==> config.mk <==
export PLATFORM = ihp-sg13g2
export DESIGN_NAME = color_remap_pipe_flat
export DESIGN_NICKNAME = d
export VERILOG_FILES = /design/src/rtl/color_remap_pkg.sv /design/src/rtl/color_remap_pipe_if.sv /design/src/rtl/color_remap_pipe_channel_sel.sv /design/src/rtl/color_remap_pipe.sv /design/src/flat_wrapper.sv
export SDC_FILE = /design/constraint.sdc
export NUM_CORES = 1
export LEC_CHECK = 0
export BUFFER_PORTS_ARGS = -buffer_cell sg13g2_buf_4
export CAP_MARGIN = 0
export CORE_MARGIN = 24
export CORE_UTILIZATION = 40
export CTS_CLUSTER_DIAMETER = 120
export CTS_CLUSTER_SIZE = 4
export DETAILED_ROUTE_END_ITERATION = 8
export PLACE_DENSITY = 0.59
export SLEW_MARGIN = 40
export SYNTH_ARGS = -nofsm -noshare
export SYNTH_HDL_FRONTEND = slang
export SYNTH_SLANG_ARGS = --single-unit
==> constraint.sdc <==
create_clock -name clk -period 3.64 [get_ports clk]
set_clock_uncertainty 0.1 [all_clocks]
set_input_delay 0.546 -clock clk [delete_from_list [all_inputs] [get_ports clk]]
set_output_delay 0.546 -clock clk [all_outputs]
set_load 0.005 [all_outputs]
==> src/rtl/color_remap_pkg.sv <==
// Select-code offsets (relative to the channel count) and the identity-config builder for the colour remapper.
package color_remap_pkg;

    localparam int SEL_ZERO  = 0;
    localparam int SEL_ONES  = 1;
    localparam int SEL_INV   = 2;
    localparam int MAX_CFG_W = 256;

    // Channel k selects k; channel 0 occupies the most significant code slice.
    function automatic logic [MAX_CFG_W-1:0] identity_cfg(input int n_ch, input int sel_w);
        logic [MAX_CFG_W-1:0] r;
        r = '0;
        for (int k = 0; k < n_ch; k++) begin
            for (int b = 0; b < sel_w; b++) begin
                r[(n_ch-1-k)*sel_w + b] = k[b];
            end
        end
        return r;
    endfunction

endpackage

==> src/rtl/color_remap_pipe_if.sv <==
// Pixel stream interface: input beat and output beat, each with valid/ready.
interface color_remap_pipe_if #(
    parameter int CH_W = 8,
    parameter int N_CH = 3
);
    logic                 in_valid;
    logic                 in_ready;
    logic [N_CH*CH_W-1:0] in_pixel;
    logic                 in_sof;
    logic                 out_valid;
    logic                 out_ready;
    logic [N_CH*CH_W-1:0] out_pixel;
    logic                 out_sof;

    modport master (
        output in_valid, in_pixel, in_sof, out_ready,
        input  in_ready, out_valid, out_pixel, out_sof
    );

    modport slave (
        input  in_valid, in_pixel, in_sof, out_ready,
        output in_ready, out_valid, out_pixel, out_sof
    );
endinterface

==> src/rtl/color_remap_pipe_channel_sel.sv <==
// Combinational source mux for one output channel; no latency, no flow control.
// The own-channel inversion code is only built when COLOR_REMAP_INVERT_EN is defined.
module channel_sel
    import color_remap_pkg::*;
#(
    parameter int CH_W  = 8,
    parameter int N_CH  = 3,
    parameter int SEL_W = 4,
    parameter int K     = 0
) (
    input  logic [SEL_W-1:0]     sel,
    input  logic [N_CH*CH_W-1:0] pixel,
    output logic [CH_W-1:0]      ch
);

    localparam int CODE_ZERO = N_CH + SEL_ZERO;
    localparam int CODE_ONES = N_CH + SEL_ONES;
    localparam int CODE_INV  = N_CH + SEL_INV;

    always_comb begin
        ch = '0;
        if (int'(sel) < N_CH) begin
            ch = pixel[(N_CH-1-int'(sel))*CH_W +: CH_W];
        end else if (int'(sel) == CODE_ZERO) begin
            ch = '0;
        end else if (int'(sel) == CODE_ONES) begin
            ch = '1;
        end else if (int'(sel) == CODE_INV) begin
`ifdef COLOR_REMAP_INVERT_EN
            ch = ~pixel[(N_CH-1-K)*CH_W +: CH_W];
`else
            ch = '0;
`endif
        end
    end

endmodule

==> src/rtl/color_remap_pipe.sv <==
// Per-channel colour remap, one-cycle registered, in_ready = !out_valid || out_ready; config switches only on sof.
// Optional own-channel inversion code via COLOR_REMAP_INVERT_EN.
module color_remap_pipe
    import color_remap_pkg::*;
#(
    parameter int CH_W  = 8,
    parameter int N_CH  = 3,
    parameter int SEL_W = 4
) (
    input  logic                  clk,
    input  logic                  rst,
    input  logic [N_CH*SEL_W-1:0] cfg_sel,
    input  logic                  cfg_load,
    output logic                  cfg_pending,
    color_remap_pipe_if.slave     px
);

    localparam int CFG_W = N_CH * SEL_W;
    localparam int PIX_W = N_CH * CH_W;
    localparam logic [MAX_CFG_W-1:0] ID_FULL = identity_cfg(N_CH, SEL_W);
    localparam logic [CFG_W-1:0]     ID_CFG  = ID_FULL[CFG_W-1:0];

    logic [CFG_W-1:0] active_cfg;
    logic [CFG_W-1:0] pend_cfg;
    logic [CFG_W-1:0] use_cfg;
    logic [PIX_W-1:0] mapped;
    logic             accept;
    logic             sof_acc;

    assign px.in_ready = !px.out_valid || px.out_ready;
    assign accept      = px.in_valid && px.in_ready;
    assign sof_acc     = accept && px.in_sof;

    // A same-cycle load beats the pending register so the sof beat sees the freshest codes.
    always_comb begin
        use_cfg = active_cfg;
        if (sof_acc) begin
            if (cfg_load) begin
                use_cfg = cfg_sel;
            end else if (cfg_pending) begin
                use_cfg = pend_cfg;
            end
        end
    end

    for (genvar k = 0; k < N_CH; k++) begin : g_ch
        channel_sel #(
            .CH_W  (CH_W),
            .N_CH  (N_CH),
            .SEL_W (SEL_W),
            .K     (k)
        ) u_sel (
            .sel   (use_cfg[(N_CH-1-k)*SEL_W +: SEL_W]),
            .pixel (px.in_pixel),
            .ch    (mapped[(N_CH-1-k)*CH_W +: CH_W])
        );
    end

    always_ff @(posedge clk or posedge rst) begin
        if (rst) begin
            active_cfg  <= ID_CFG;
            pend_cfg    <= ID_CFG;
            cfg_pending <= 1'b0;
        end else begin
            if (cfg_load) begin
                pend_cfg <= cfg_sel;
            end
            if (sof_acc) begin
                active_cfg  <= use_cfg;
                cfg_pending <= 1'b0;
            end else if (cfg_load) begin
                cfg_pending <= 1'b1;
            end
        end
    end

    always_ff @(posedge clk or posedge rst) begin
        if (rst) begin
            px.out_valid <= 1'b0;
            px.out_pixel <= '0;
            px.out_sof   <= 1'b0;
        end else if (accept) begin
            px.out_valid <= 1'b1;
            px.out_pixel <= mapped;
            px.out_sof   <= px.in_sof;
        end else if (px.out_ready) begin
            px.out_valid <= 1'b0;
        end
    end

endmodule

==> src/flat_wrapper.sv <==
// flat-port wrapper written by rule: the top's interface ports become plain ports
module color_remap_pipe_flat import color_remap_pkg::*;
#(
    parameter int CH_W  = 8,
    parameter int N_CH  = 3,
    parameter int SEL_W = 4
)
  (clk, rst, cfg_sel, cfg_load, cfg_pending, px_in_valid, px_in_pixel, px_in_sof, px_out_ready, px_in_ready, px_out_valid, px_out_pixel, px_out_sof);
  color_remap_pipe_if #(.CH_W(CH_W), .N_CH(N_CH)) px_i ();
  input  logic clk;
  input  logic rst;
  input  logic [N_CH*SEL_W-1:0] cfg_sel;
  input  logic cfg_load;
  output logic cfg_pending;
  input wire logic [$bits(px_i.in_valid)-1:0] px_in_valid;
  input wire logic [$bits(px_i.in_pixel)-1:0] px_in_pixel;
  input wire logic [$bits(px_i.in_sof)-1:0] px_in_sof;
  input wire logic [$bits(px_i.out_ready)-1:0] px_out_ready;
  output wire logic [$bits(px_i.in_ready)-1:0] px_in_ready;
  output wire logic [$bits(px_i.out_valid)-1:0] px_out_valid;
  output wire logic [$bits(px_i.out_pixel)-1:0] px_out_pixel;
  output wire logic [$bits(px_i.out_sof)-1:0] px_out_sof;
  assign px_i.in_valid = px_in_valid;
  assign px_i.in_pixel = px_in_pixel;
  assign px_i.in_sof = px_in_sof;
  assign px_i.out_ready = px_out_ready;
  assign px_in_ready = px_i.in_ready;
  assign px_out_valid = px_i.out_valid;
  assign px_out_pixel = px_i.out_pixel;
  assign px_out_sof = px_i.out_sof;
  color_remap_pipe #(.CH_W(CH_W), .N_CH(N_CH), .SEL_W(SEL_W)) u_core (.clk(clk), .rst(rst), .cfg_sel(cfg_sel), .cfg_load(cfg_load), .cfg_pending(cfg_pending), .px(px_i));
endmodule
==> results of run 1 <==
cell usage in the layout, fill, tap and decap left out:
cell / netlist / final
dfrbpq_1: 51 / 51
nor2_1: 10 / 10
nor2b_1: 8 / 8
a21o_1: 1 / 1
nand2_1: 6 / 6
nand3b_1: 4 / 4
buf_4: 7 / 78
and2_1: 2 / 2
a221oi_1: 51 / 51
a22oi_1: 27 / 27
and4_1: 1 / 1
nor3_2: 3 / 3
buf_2: 4 / 1
inv_1: 33 / 38
or2_1: 8 / 8
buf_1: 3 / 34
a21oi_1: 9 / 9
nand3_1: 1 / 1
mux2_1: 14 / 14
nand2b_1: 4 / 4
nand2b_2: 1 / 1
o21ai_1: 10 / 10
mux2_2: 10 / 10
per-layer routing:
layer | up-vias | global-route usage, % | routed length (µm)
Metal2 | 1178 | 15.14 | 5804
Metal3 | 110 | 10.19 | 5552
Metal1 | 1278 | - | -
Metal5 | - | 0 | 57
Metal4 | 6 | 0.3093 | 573
registers in the layout, summed over array words and instances (netlist names):
signal               flops
u_core.px.out_pixel     24
u_core.px.out_valid      1
u_core.pend_cfg         12
u_core.active_cfg       12
u_core.cfg_pending       1
u_core.px.out_sof        1
final cells by class:
| class | count | area (µm²) | area share [%] |
|---|---|---|---|
| Clock buffer | 9 | 130.6 | 2.100 |
| Clock inverter | 5 | 27.22 | 0.4376 |
| Inverter | 33 | 179.6 | 2.888 |
| Multi-Input combinational cell | 170 | 2126 | 34.19 |
| Sequential cell | 51 | 2498 | 40.17 |
| Timing Repair Buffer | 104 | 1257 | 20.22 |
tightest hold or removal path: cells and delay by family, from the launching register on:
kind                   cells  cell delay (ps)
AO/OA/AOI/OAI              1               60
buffers and inverters      1               30
flip-flops                 1              190
cells by family after synthesis:
| kind of cell | synth area share [%] |
|---|---|
| compound gates | 23.12 |
| mux | 8.608 |
| simple gates | 8.608 |
| buf+inv | 12.26 |
| flops | 47.41 |
worst max-delay path by stage:
| stage | from | endpoint |
|---|---|---|
| after global routing | cfg_load | u_core.px.out_pixel[4] |
| after floorplan | rst | u_core.active_cfg[0] |
| final | px_out_ready | u_core.px.out_pixel[6] |
| after detailed placement | px_out_ready | u_core.px.out_pixel[3] |
| after CTS | px_out_ready | u_core.px.out_pixel[6] |
| after global placement | cfg_load | u_core.px.out_pixel[4] |
power by group through the flow:
stage | combinational [mW] | sequential, mW | clock (mW)
2_1_floorplan | 0.240 | 0.969 | 0
5_1_grt | 0.452 | 0.982 | 0.252
6_report | 0.406 | 0.971 | 0.224
3_5_place_dp | 0.410 | 0.981 | 0
4_1_cts | 0.412 | 0.972 | 0.230
3_3_place_gp | 0.409 | 0.979 | 0
metrics by stage:
step	setup WS (ps)	utilization (%)	total power, mW	cells
after CTS	1431	49.46	1.614	372
after global routing	1280	49.46	1.687	372
after floorplan	1894	-	1.209	279
after detailed placement	1182	48.20	1.391	358
final	1409	49.46	1.601	372
after global placement	1214	48.20	1.388	358
==> flow_summary.yaml, run 1 <==
run_status:
  status: "complete, no violations"
global_routing:
  antenna_found_initial: 0
  grt_pass1_wl_um: 18310
  grt_overflow: 0
  grt_pass1_vias: 2597
  gr-usage-all-layers_pct: 6.265
  grt_max_degree: 9
sta:
  hold_ws_ps: 215.7
  drv_fanout: 0
  fmax_mhz: 448.3
  max_slew_margin_pct: 74.83
  rsz0062_at_grt: "false"
  post-route-period-util_pct: 61.28
  slew_viol_final: 0
  final.setup.tns_ps: 0
  hold_viol_final: 0
  period_needed_ps: 2231
  worstMarginPinSlew_ps: 631.2
  setup_viol: 0
detailed_routing:
  drtPass1Iterations: 5
  drc: 0
  ant_nets: 0
  vias: 2572
  vias_per_cell: 6.914
  drt-total-wl_um: 11990
  drtIter0Drc: 230
  wire_per_inst_um: 32.22
worst_setup_path:
  critPathLaunchType: "input port"
  cp_cell_sequence: "buf_4 > nand2b_2 > and4_1 > buf_2 > buf_1 > buf_1 > buf_1 > mux2_1 > buf_1 > a22oi_1 > a221oi_1"
  crit_fanout: 8
  crit_top_cell: "buf_1"
  crit_cells: 11
  arrival_ps: 2220
  crit_buf_inv: 6
  worst-r2r-setup-slack_ps: 1600
  worst_path_largest_cell_delay_ps: 250
  reg2reg_depth: 10
  crit-reg2reg-capture: "u_core.px.out_pixel[6]"
  crit_slowest_cell: "and4_1"
  worstPathRequired_ps: 3630
  worstReg2RegStart: "u_core.cfg_pending"
  end_kind: "register"
  path_class: "in2reg"
  critPathTopFamily: "buffers and inverters"
pwr:
  vdd_ir_drop_max_v: 0.006535
  intPower_mw: 1.234
  pwr-share-clk_pct: 14.0
  cellPowerDensity_nw_per_um2: 257.4
  seqPwrFrac_pct: 60.7
  p_switching_uw: 366.7
  cellLeakagePower_nw: 432.8
  switching_share_pct: 22.91
  comb_power_share_pct: 25.4
clock_network:
  postCtsSetupBuffers: 0
  ctsHoldBuffers: 0
  clk_latency_ps: 230
  cts.path.max_buffers: 2
  clock_sinks: 51
  cts_tree: "built"
  cts_resized: 0
  numCtsBuffers: 9
  root_buffer: "buf_4"
  htree_levels: 3
  clkSlewWorstSetupHoldPaths_ps: 50
synthesis:
  syn_avg_cell_area_um2: 18.89
  yosysSeqAreaShare_pct: 47.41
  netlist_area_um2: 5271
  synth_cell_type_count: 26
  yosysWarnings: 1
  yosysTopAreaCell: "dfrbpq_1"
  synthFlopType: "dfrbpq_1"
  synth_nets: 321
  synthTopCellsByArea: "dfrbpq_1 (47%), a221oi_1 (14%), a22oi_1 (5.6%)"
  ys_top_cells_by_count: "a221oi_1 (51), dfrbpq_1 (51), inv_1 (33)"
  synth-seq-cells: 51
  synthCells: 279
  synth_top_area_share_pct: 47.41
die:
  row_count: 29
  start_util_pct: 41.91
  coreArea_um2: 12580
  ios: 70
  die_area_um2: 26500
  die_w_um: 162.8
  die_y_um: 162.8
  tap_cells: 0
min_path:
  worstHoldStart: "u_core.px.out_pixel[3]"
  hold_path_end: "u_core.px.out_pixel[3]"
  hold_depth: 2
  worstHoldPathType: "reg2reg"
layout:
  num-nets-final: 411
  fin_area_um2: 6220
  area_growth_pct: 18.00
  diodes: 0
  fillers: 739
  drive_gt1_share_pct: 25.00
placement:
  dpl-instance-area_um2: 6062
  finalWeightedCongestion: 0.5195
  portBuffers: 69
  hpwl_um: 9792
flow_run:
  drv_cap: 0
No activity file was read; power rests on OpenSTA's default activity.
==> run 2, diff against run 1 <==
--- a/config.mk
+++ b/config.mk
@@ -5,6 +5,7 @@
 export SDC_FILE = /design/constraint.sdc
 export NUM_CORES = 1
 export LEC_CHECK = 0
+export ABC_AREA = 1
 export BUFFER_PORTS_ARGS = -buffer_cell sg13g2_buf_4
 export CAP_MARGIN = 0
 export CORE_MARGIN = 24
@@ -12,7 +13,7 @@
 export CTS_CLUSTER_DIAMETER = 120
 export CTS_CLUSTER_SIZE = 4
 export DETAILED_ROUTE_END_ITERATION = 8
-export PLACE_DENSITY = 0.59
+export PLACE_DENSITY = 0.58
 export SLEW_MARGIN = 40
 export SYNTH_ARGS = -nofsm -noshare
 export SYNTH_HDL_FRONTEND = slang
==> constraint.sdc (replaced) <==
create_clock -name clk -period 2.2 [get_ports clk]
set_clock_uncertainty 0.1 [all_clocks]
set_input_delay 0.33 -clock clk [delete_from_list [all_inputs] [get_ports clk]]
set_output_delay 0.33 -clock clk [all_outputs]
set_load 0.005 [all_outputs]
==> run 2 against run 1 <==
Global-route usage rose by 0.11 points. Wire length rose by 6.5%. Cell count rose by 45%. Largest cell class is now multi-input gates. Worst hold slack got worse by 52 ps. Critical path type is now reg2reg. Clock power rose by 65%. Synthesized area rose by 6.7%. Die area rose by 4.7%. Design area rose by 11%. Sequential power rose by 58%. Critical path depth fell by 2.
==> flow_summary.yaml, run 2 <==
layout:
  regMostFlops: "u_core.px.out_pixel"
  reg_top3: "u_core.px.out_pixel x24, u_core.active_cfg x12, u_core.pend_cfg x12"
  fin_area_um2: 6891
  largest_register_ff_count: 24
  post-route-util_pct: 51.26
  mostFrequentLayoutCells: "nand2_1 (150), buf_4 (78), nand3_1 (63)"
  num-nets-final: 578
  mostFrequentLayoutCell: "nand2_1"
  area_growth_pct: 22.56
  drive_gt1_share_pct: 19.48
  diodes: 0
  final_cells: 539
sta:
  worstMarginPinSlew_ps: 324.8
  setup_viol: 0
  rsz0062_at_grt: "false"
  final.setup.tns_ps: 0
  post-route-period-util_pct: 74.80
  drv_fanout: 0
  max_slew_margin_pct: 87.05
  period_needed_ps: 1646
  fmax_mhz: 607.6
  hold_ws_ps: 163.5
  hold_viol_final: 0
  slew_viol_final: 0
synthesis:
  yosysTopAreaCell: "dfrbpq_1"
  synth_top_area_share_pct: 44.43
  synth-xor-area-share_pct: 0
  synth_comb_area_leader: "simple AND/OR/NAND/NOR gates"
  ys_top_cells_by_count: "nand2_1 (150), nand3_1 (63), dfrbpq_1 (51)"
  muxShareOfSynthArea_pct: 0
  netlist_area_um2: 5623
  yosysMostFrequentCell: "nand2_1"
  yosys.area_share.simple_pct: 39.95
  synthFlopType: "dfrbpq_1"
  synth-seq-cells: 51
  synthTopCellsByArea: "dfrbpq_1 (44%), nand2_1 (19%), nand3_1 (10%)"
  synth_nets: 476
  yosysWarnings: 1
  syn_avg_cell_area_um2: 12.96
  synth_cell_type_count: 23
  synth-compound-area-share_pct: 9.326
  yosysSeqAreaShare_pct: 44.43
  synthCells: 434
clock_network:
  clock_sinks: 51
  htree_levels: 3
  ctsHoldBuffers: 0
  cts_tree: "built"
  clk_latency_ps: 240
  numCtsBuffers: 9
  postCtsSetupBuffers: 0
  clkSlewWorstSetupHoldPaths_ps: 50
  cts.path.max_buffers: 2
  root_buffer: "buf_4"
  cts_resized: 0
die:
  ios: 70
  die_area_um2: 27740
  start_util_pct: 41.82
  row_count: 30
  die_y_um: 166.6
  coreArea_um2: 13440
  die_w_um: 166.6
  tap_cells: 0
detailed_routing:
  drt-total-wl_um: 12760
  drc: 0
  wl_metal2_um: 6666
  ant_nets: 0
  vias_per_cell: 5.481
  route.metal4.wl_um: 119
  vias: 2954
  wl_metal3_um: 5975
  wire_per_inst_um: 23.68
  drtIter0Drc: 131
  drtPass1Iterations: 4
worst_setup_path:
  path_class: "reg2reg"
  arrival_ps: 1650
  critPathTopFamily: "simple AND/OR/NAND/NOR gates"
  cp_cell_sequence: "nand2b_2 > nand3_1 > buf_1 > nor2_1 > a21oi_1 > nand2_1 > nor3_1 > nor2_1 > a21oi_1"
  worst_path_largest_cell_delay_ps: 270
  crit_fanout: 8
  worstPathRequired_ps: 2210
  crit_buf_inv: 1
  crit_slowest_cell: "nor2_1"
  critPathLaunchType: "register"
  end_kind: "register"
min_path:
  worstHoldPathType: "in2reg"
placement:
  dpl-instance-area_um2: 6733
  finalWeightedCongestion: 0.5292
  placed_cells: 525
  hpwl_um: 10590
  portBuffers: 69
run_status:
  status: "complete, no violations"
pwr:
  cellLeakagePower_nw: 438.7
  cellPowerDensity_nw_per_um2: 382.6
  vdd_ir_drop_max_v: 0.01461
flow_run:
  drv_cap: 0
global_routing:
  grt_pass1_wl_um: 20190
  grt_overflow: 0
  grt_pass1_vias: 3088
  grt_max_degree: 9
  gr-usage-all-layers_pct: 6.374
  antenna_found_initial: 0
-- run 2: changes by cell type after synthesis, moves of 8 or more --
cell,before,now
a22oi_1,27,0
nand3_1,1,63
mux2_2,10,0
nand2_1,6,150
a21oi_1,9,44
or2_1,8,0
nand2_2,0,9
a221oi_1,51,0
mux2_1,14,0
nor2_1,10,28
-- run 2: worst register-to-register path: stages, from the launching register on --
cell,delay (ps)
dfrbpq_1,230
nand2b_2,170
nand3_1,230
buf_1,170
nor2_1,70
a21oi_1,50
nand2_1,60
nor3_1,40
nor2_1,270
a21oi_1,130
-- run 2: area by class of cell --
cell class | count | area [µm²]
clock inverter | 5 | 27.22
fill | 838 | 6554
timing repair buffer | 100 | 1227
multi-input combinational | 332 | 2771
inverter | 42 | 237.7
clock buffer | 9 | 130.6
sequential | 51 | 2498
-- run 2: metrics by stage --
step	worst slack [ps]	power, mW
finish	554.3	2.636
global route	346.3	2.804
CTS	522.0	2.668
detailed placement	350.9	2.294
global placement	418.4	2.290
floorplan	651.0	1.956
-- run 2: final timing paths --
| path | endpoint | depth (start not counted) | slack, ps | startpoint |
|---|---|---|---|---|
| min in group asynchronous | u_core.pend_cfg[8] | 3 | 450 | rst |
| max reg2reg | u_core.px.out_pixel[17] | 9 | 550 | u_core.cfg_pending |
| max in group asynchronous | u_core.px.out_pixel[12] | 4 | 1230 | rst |
| min reg2reg | u_core.pend_cfg[0] | 2 | 210 | u_core.pend_cfg[0] |
| max | u_core.px.out_pixel[17] | 9 | 550 | u_core.cfg_pending |
| min | u_core.pend_cfg[8] | 3 | 160 | cfg_sel[8] |
-- run 2: per-layer routing --
layer / vias to the layer above / track usage (%) / share of wire (%)
Metal5: - / 0 / 0
Metal4: 0 / 0.03191 / 0.93
Metal3: 29 / 10.79 / 47
Metal2: 1285 / 15.13 / 52
Metal1: 1640 / - / -
-- run 2: cell families after synthesis --
logic type,Yosys count
buffers and inverters,51
AND/OR/NAND/NOR,277
flip-flops,51
AO/OA/AOI/OAI,55
-- run 2: power by group --
group | internal, mW | switching, mW | total [mW]
Combinational | 0.337 | 0.394 | 0.731
Sequential | 1.48 | 0.0576 | 1.53
Clock | 0.158 | 0.212 | 0.370
Total | 1.97 | 0.664 | 2.64
==> run 3, diff against run 2 <==
--- a/config.mk
+++ b/config.mk
@@ -5,7 +5,7 @@
 export SDC_FILE = /design/constraint.sdc
 export NUM_CORES = 1
 export LEC_CHECK = 0
-export ABC_AREA = 1
+export ABC_AREA = 0
 export BUFFER_PORTS_ARGS = -buffer_cell sg13g2_buf_4
 export CAP_MARGIN = 0
 export CORE_MARGIN = 24
@@ -13,7 +13,7 @@
 export CTS_CLUSTER_DIAMETER = 120
 export CTS_CLUSTER_SIZE = 4
 export DETAILED_ROUTE_END_ITERATION = 8
-export PLACE_DENSITY = 0.58
+export PLACE_DENSITY = 0.59
 export SLEW_MARGIN = 40
 export SYNTH_ARGS = -nofsm -noshare
 export SYNTH_HDL_FRONTEND = slang
==> constraint.sdc (replaced) <==
create_clock -name clk -period 1.6 [get_ports clk]
set_clock_uncertainty 0.1 [all_clocks]
set_input_delay 0.24 -clock clk [delete_from_list [all_inputs] [get_ports clk]]
set_output_delay 0.24 -clock clk [all_outputs]
set_load 0.005 [all_outputs]
==> run 3 against run 2 <==
Die area decreased by 4.5%. Wire length is 4.2% lower. Register-to-register slack worse by 410 ps. Worst hold slack lost 120 ps. Cell count is 29% lower. Clock power rose by 36%. Count of clock-buffer cells in the layout stayed put. Power grew 40%. Non-clock buffer count grew 15.
==> flow_summary.yaml, run 3 (synthesis results as in run 1) <==
pwr:
  p_switching_uw: 852.5
  cellLeakagePower_nw: 425.9
  intPower_mw: 2.846
  cellPowerDensity_nw_per_um2: 576.7
  switching_share_pct: 23.05
  pwr-share-clk_pct: 13.7
  comb_power_share_pct: 26.7
  seqPwrFrac_pct: 59.6
  vdd_ir_drop_max_v: 0.005194
global_routing:
  antenna_found_initial: 0
  grt_max_degree: 9
  gr-usage-all-layers_pct: 6.445
  grt_pass1_wl_um: 18780
  grt_overflow: 0
  grt_pass1_vias: 2728
die:
  die_y_um: 162.8
  coreArea_um2: 12580
  row_count: 29
  start_util_pct: 41.91
  die_w_um: 162.8
  tap_cells: 0
  die_area_um2: 26500
  ios: 70
clock_network:
  clock_sinks: 51
  cts_tree: "built"
  clk_latency_ps: 240
  numCtsBuffers: 9
  clkSlewWorstSetupHoldPaths_ps: 50
  cts.path.max_buffers: 2
  root_buffer: "buf_4"
  postCtsSetupBuffers: 0
  cts_resized: 0
  ctsHoldBuffers: 0
  htree_levels: 3
detailed_routing:
  drtPass1Iterations: 4
  drt-total-wl_um: 12230
  ant_nets: 0
  wire_per_inst_um: 31.93
  vias_per_cell: 6.710
  drtIter0Drc: 254
  drc: 0
  vias: 2570
sta:
  period_needed_ps: 1452
  fmax_mhz: 688.9
  slew_viol_final: 0
  final.setup.tns_ps: 0
  max_slew_margin_pct: 89.83
  hold_viol_final: 0
  drv_fanout: 0
  post-route-period-util_pct: 90.73
  rsz0062_at_grt: "false"
  worstMarginPinSlew_ps: 255.1
  setup_viol: 0
layout:
  fin_area_um2: 6414
  reg_top3: "u_core.px.out_pixel x24, u_core.active_cfg x12, u_core.pend_cfg x12"
  mostFrequentLayoutCell: "buf_4"
  mostFrequentLayoutCells: "buf_4 (84), a221oi_1 (51), dfrbpq_1 (51)"
  largest_register_ff_count: 24
  num-nets-final: 422
  area_growth_pct: 21.69
  diodes: 0
  regMostFlops: "u_core.px.out_pixel"
  multiInputGateArea_um2: 2126
  drive_gt1_share_pct: 29.77
  regArea_um2: 2498
  fillers: 729
worst_setup_path:
  worstPathRequired_ps: 1600
  end_kind: "register"
  crit_fanout: 8
  crit-reg2reg-capture: "u_core.px.out_pixel[17]"
  critPathLaunchType: "register"
  path_class: "reg2reg"
  reg2reg_depth: 7
  arrival_ps: 1450
  worst-r2r-setup-slack_ps: 150
  worstReg2RegStart: "u_core.cfg_pending"
placement:
  hpwl_um: 9852
  portBuffers: 69
  dpl-instance-area_um2: 6256
  finalWeightedCongestion: 0.5166
min_path:
  hold_path_end: "u_core.cfg_pending"
  worstHoldStart: "px_in_sof"
  hold_depth: 2
  worstHoldPathType: "in2reg"
flow_run:
  drv_cap: 0
run_status:
  status: "complete, no violations"
-- run 3: changes by cell type in the layout (fill, tap and decap cells not counted), sizes merged, moves of 8 or more --
| cell | previous run | this run |
|---|---|---|
| nand2 | 159 | 6 |
| nand3 | 63 | 1 |
| a221oi | 0 | 51 |
| a21oi | 48 | 9 |
| a22oi | 0 | 27 |
| mux2 | 0 | 24 |
| nor2 | 31 | 10 |
| buf | 109 | 124 |
| inv | 47 | 38 |
| or2 | 0 | 8 |
-- run 3: worst max path at each step --
| stage | startpoint | to | slack [ps] | depth (start not counted) |
|---|---|---|---|---|
| 3_3_place_gp | cfg_load | u_core.px.out_pixel[4] | 40 | 8 |
| 6_report | u_core.cfg_pending | u_core.px.out_pixel[17] | 150 | 7 |
| 4_1_cts | u_core.cfg_pending | u_core.px.out_pixel[14] | 150 | 6 |
| 5_1_grt | u_core.cfg_pending | u_core.px.out_pixel[17] | 5 | 7 |
| 3_5_place_dp | cfg_load | u_core.px.out_pixel[4] | 30 | 8 |
| 2_1_floorplan | rst | u_core.active_cfg[0] | 160 | 1 |
-- run 3: stage by stage --
stage	hold WS [ps]	instances	util (%)	power [mW]	setup slack (ps)
2_1_floorplan	184.4	279	-	2.751	159.8
3_3_place_gp	197.2	369	49.75	3.213	43.84
3_5_place_dp	195.3	369	49.75	3.223	33.90
4_1_cts	30.55	383	51.00	3.728	148.1
5_1_grt	20.83	383	51.00	3.898	5.367
6_report	44.82	383	51.00	3.699	148.4
-- run 3: power groups by stage --
stage               registers [mW]  clock network (mW)  logic [mW]
finish                        2.21               0.505       0.988
global route                  2.23               0.572        1.09
CTS                           2.21               0.519        1.00
detailed placement            2.23                   0       0.992
global placement              2.23                   0       0.988
floorplan                     2.20                   0       0.547
-- run 3: critical path, stage by stage (launching register included) --
cell      delay (ps)
dfrbpq_1         210
or2_1             80
and4_1           210
buf_2            150
buf_2            140
buf_1            150
a221oi_1         110
a221oi_1         160
-- run 3: routing by layer --
metal | track usage, % | vias to the layer above | wire length, µm
Metal5 | 0 | - | 1
Metal4 | 0.7216 | 2 | 599
Metal3 | 10.56 | 99 | 5557
Metal2 | 15.07 | 1167 | 6070
Metal1 | - | 1302 | -
-- run 3: cell type report --
type / count / area share (%)
multi-input combinational: 170 / 33.15
timing repair buffer: 115 / 22.63
clock inverter: 5 / 0.4243
sequential: 51 / 38.95
clock buffer: 9 / 2.037
inverter: 33 / 2.801
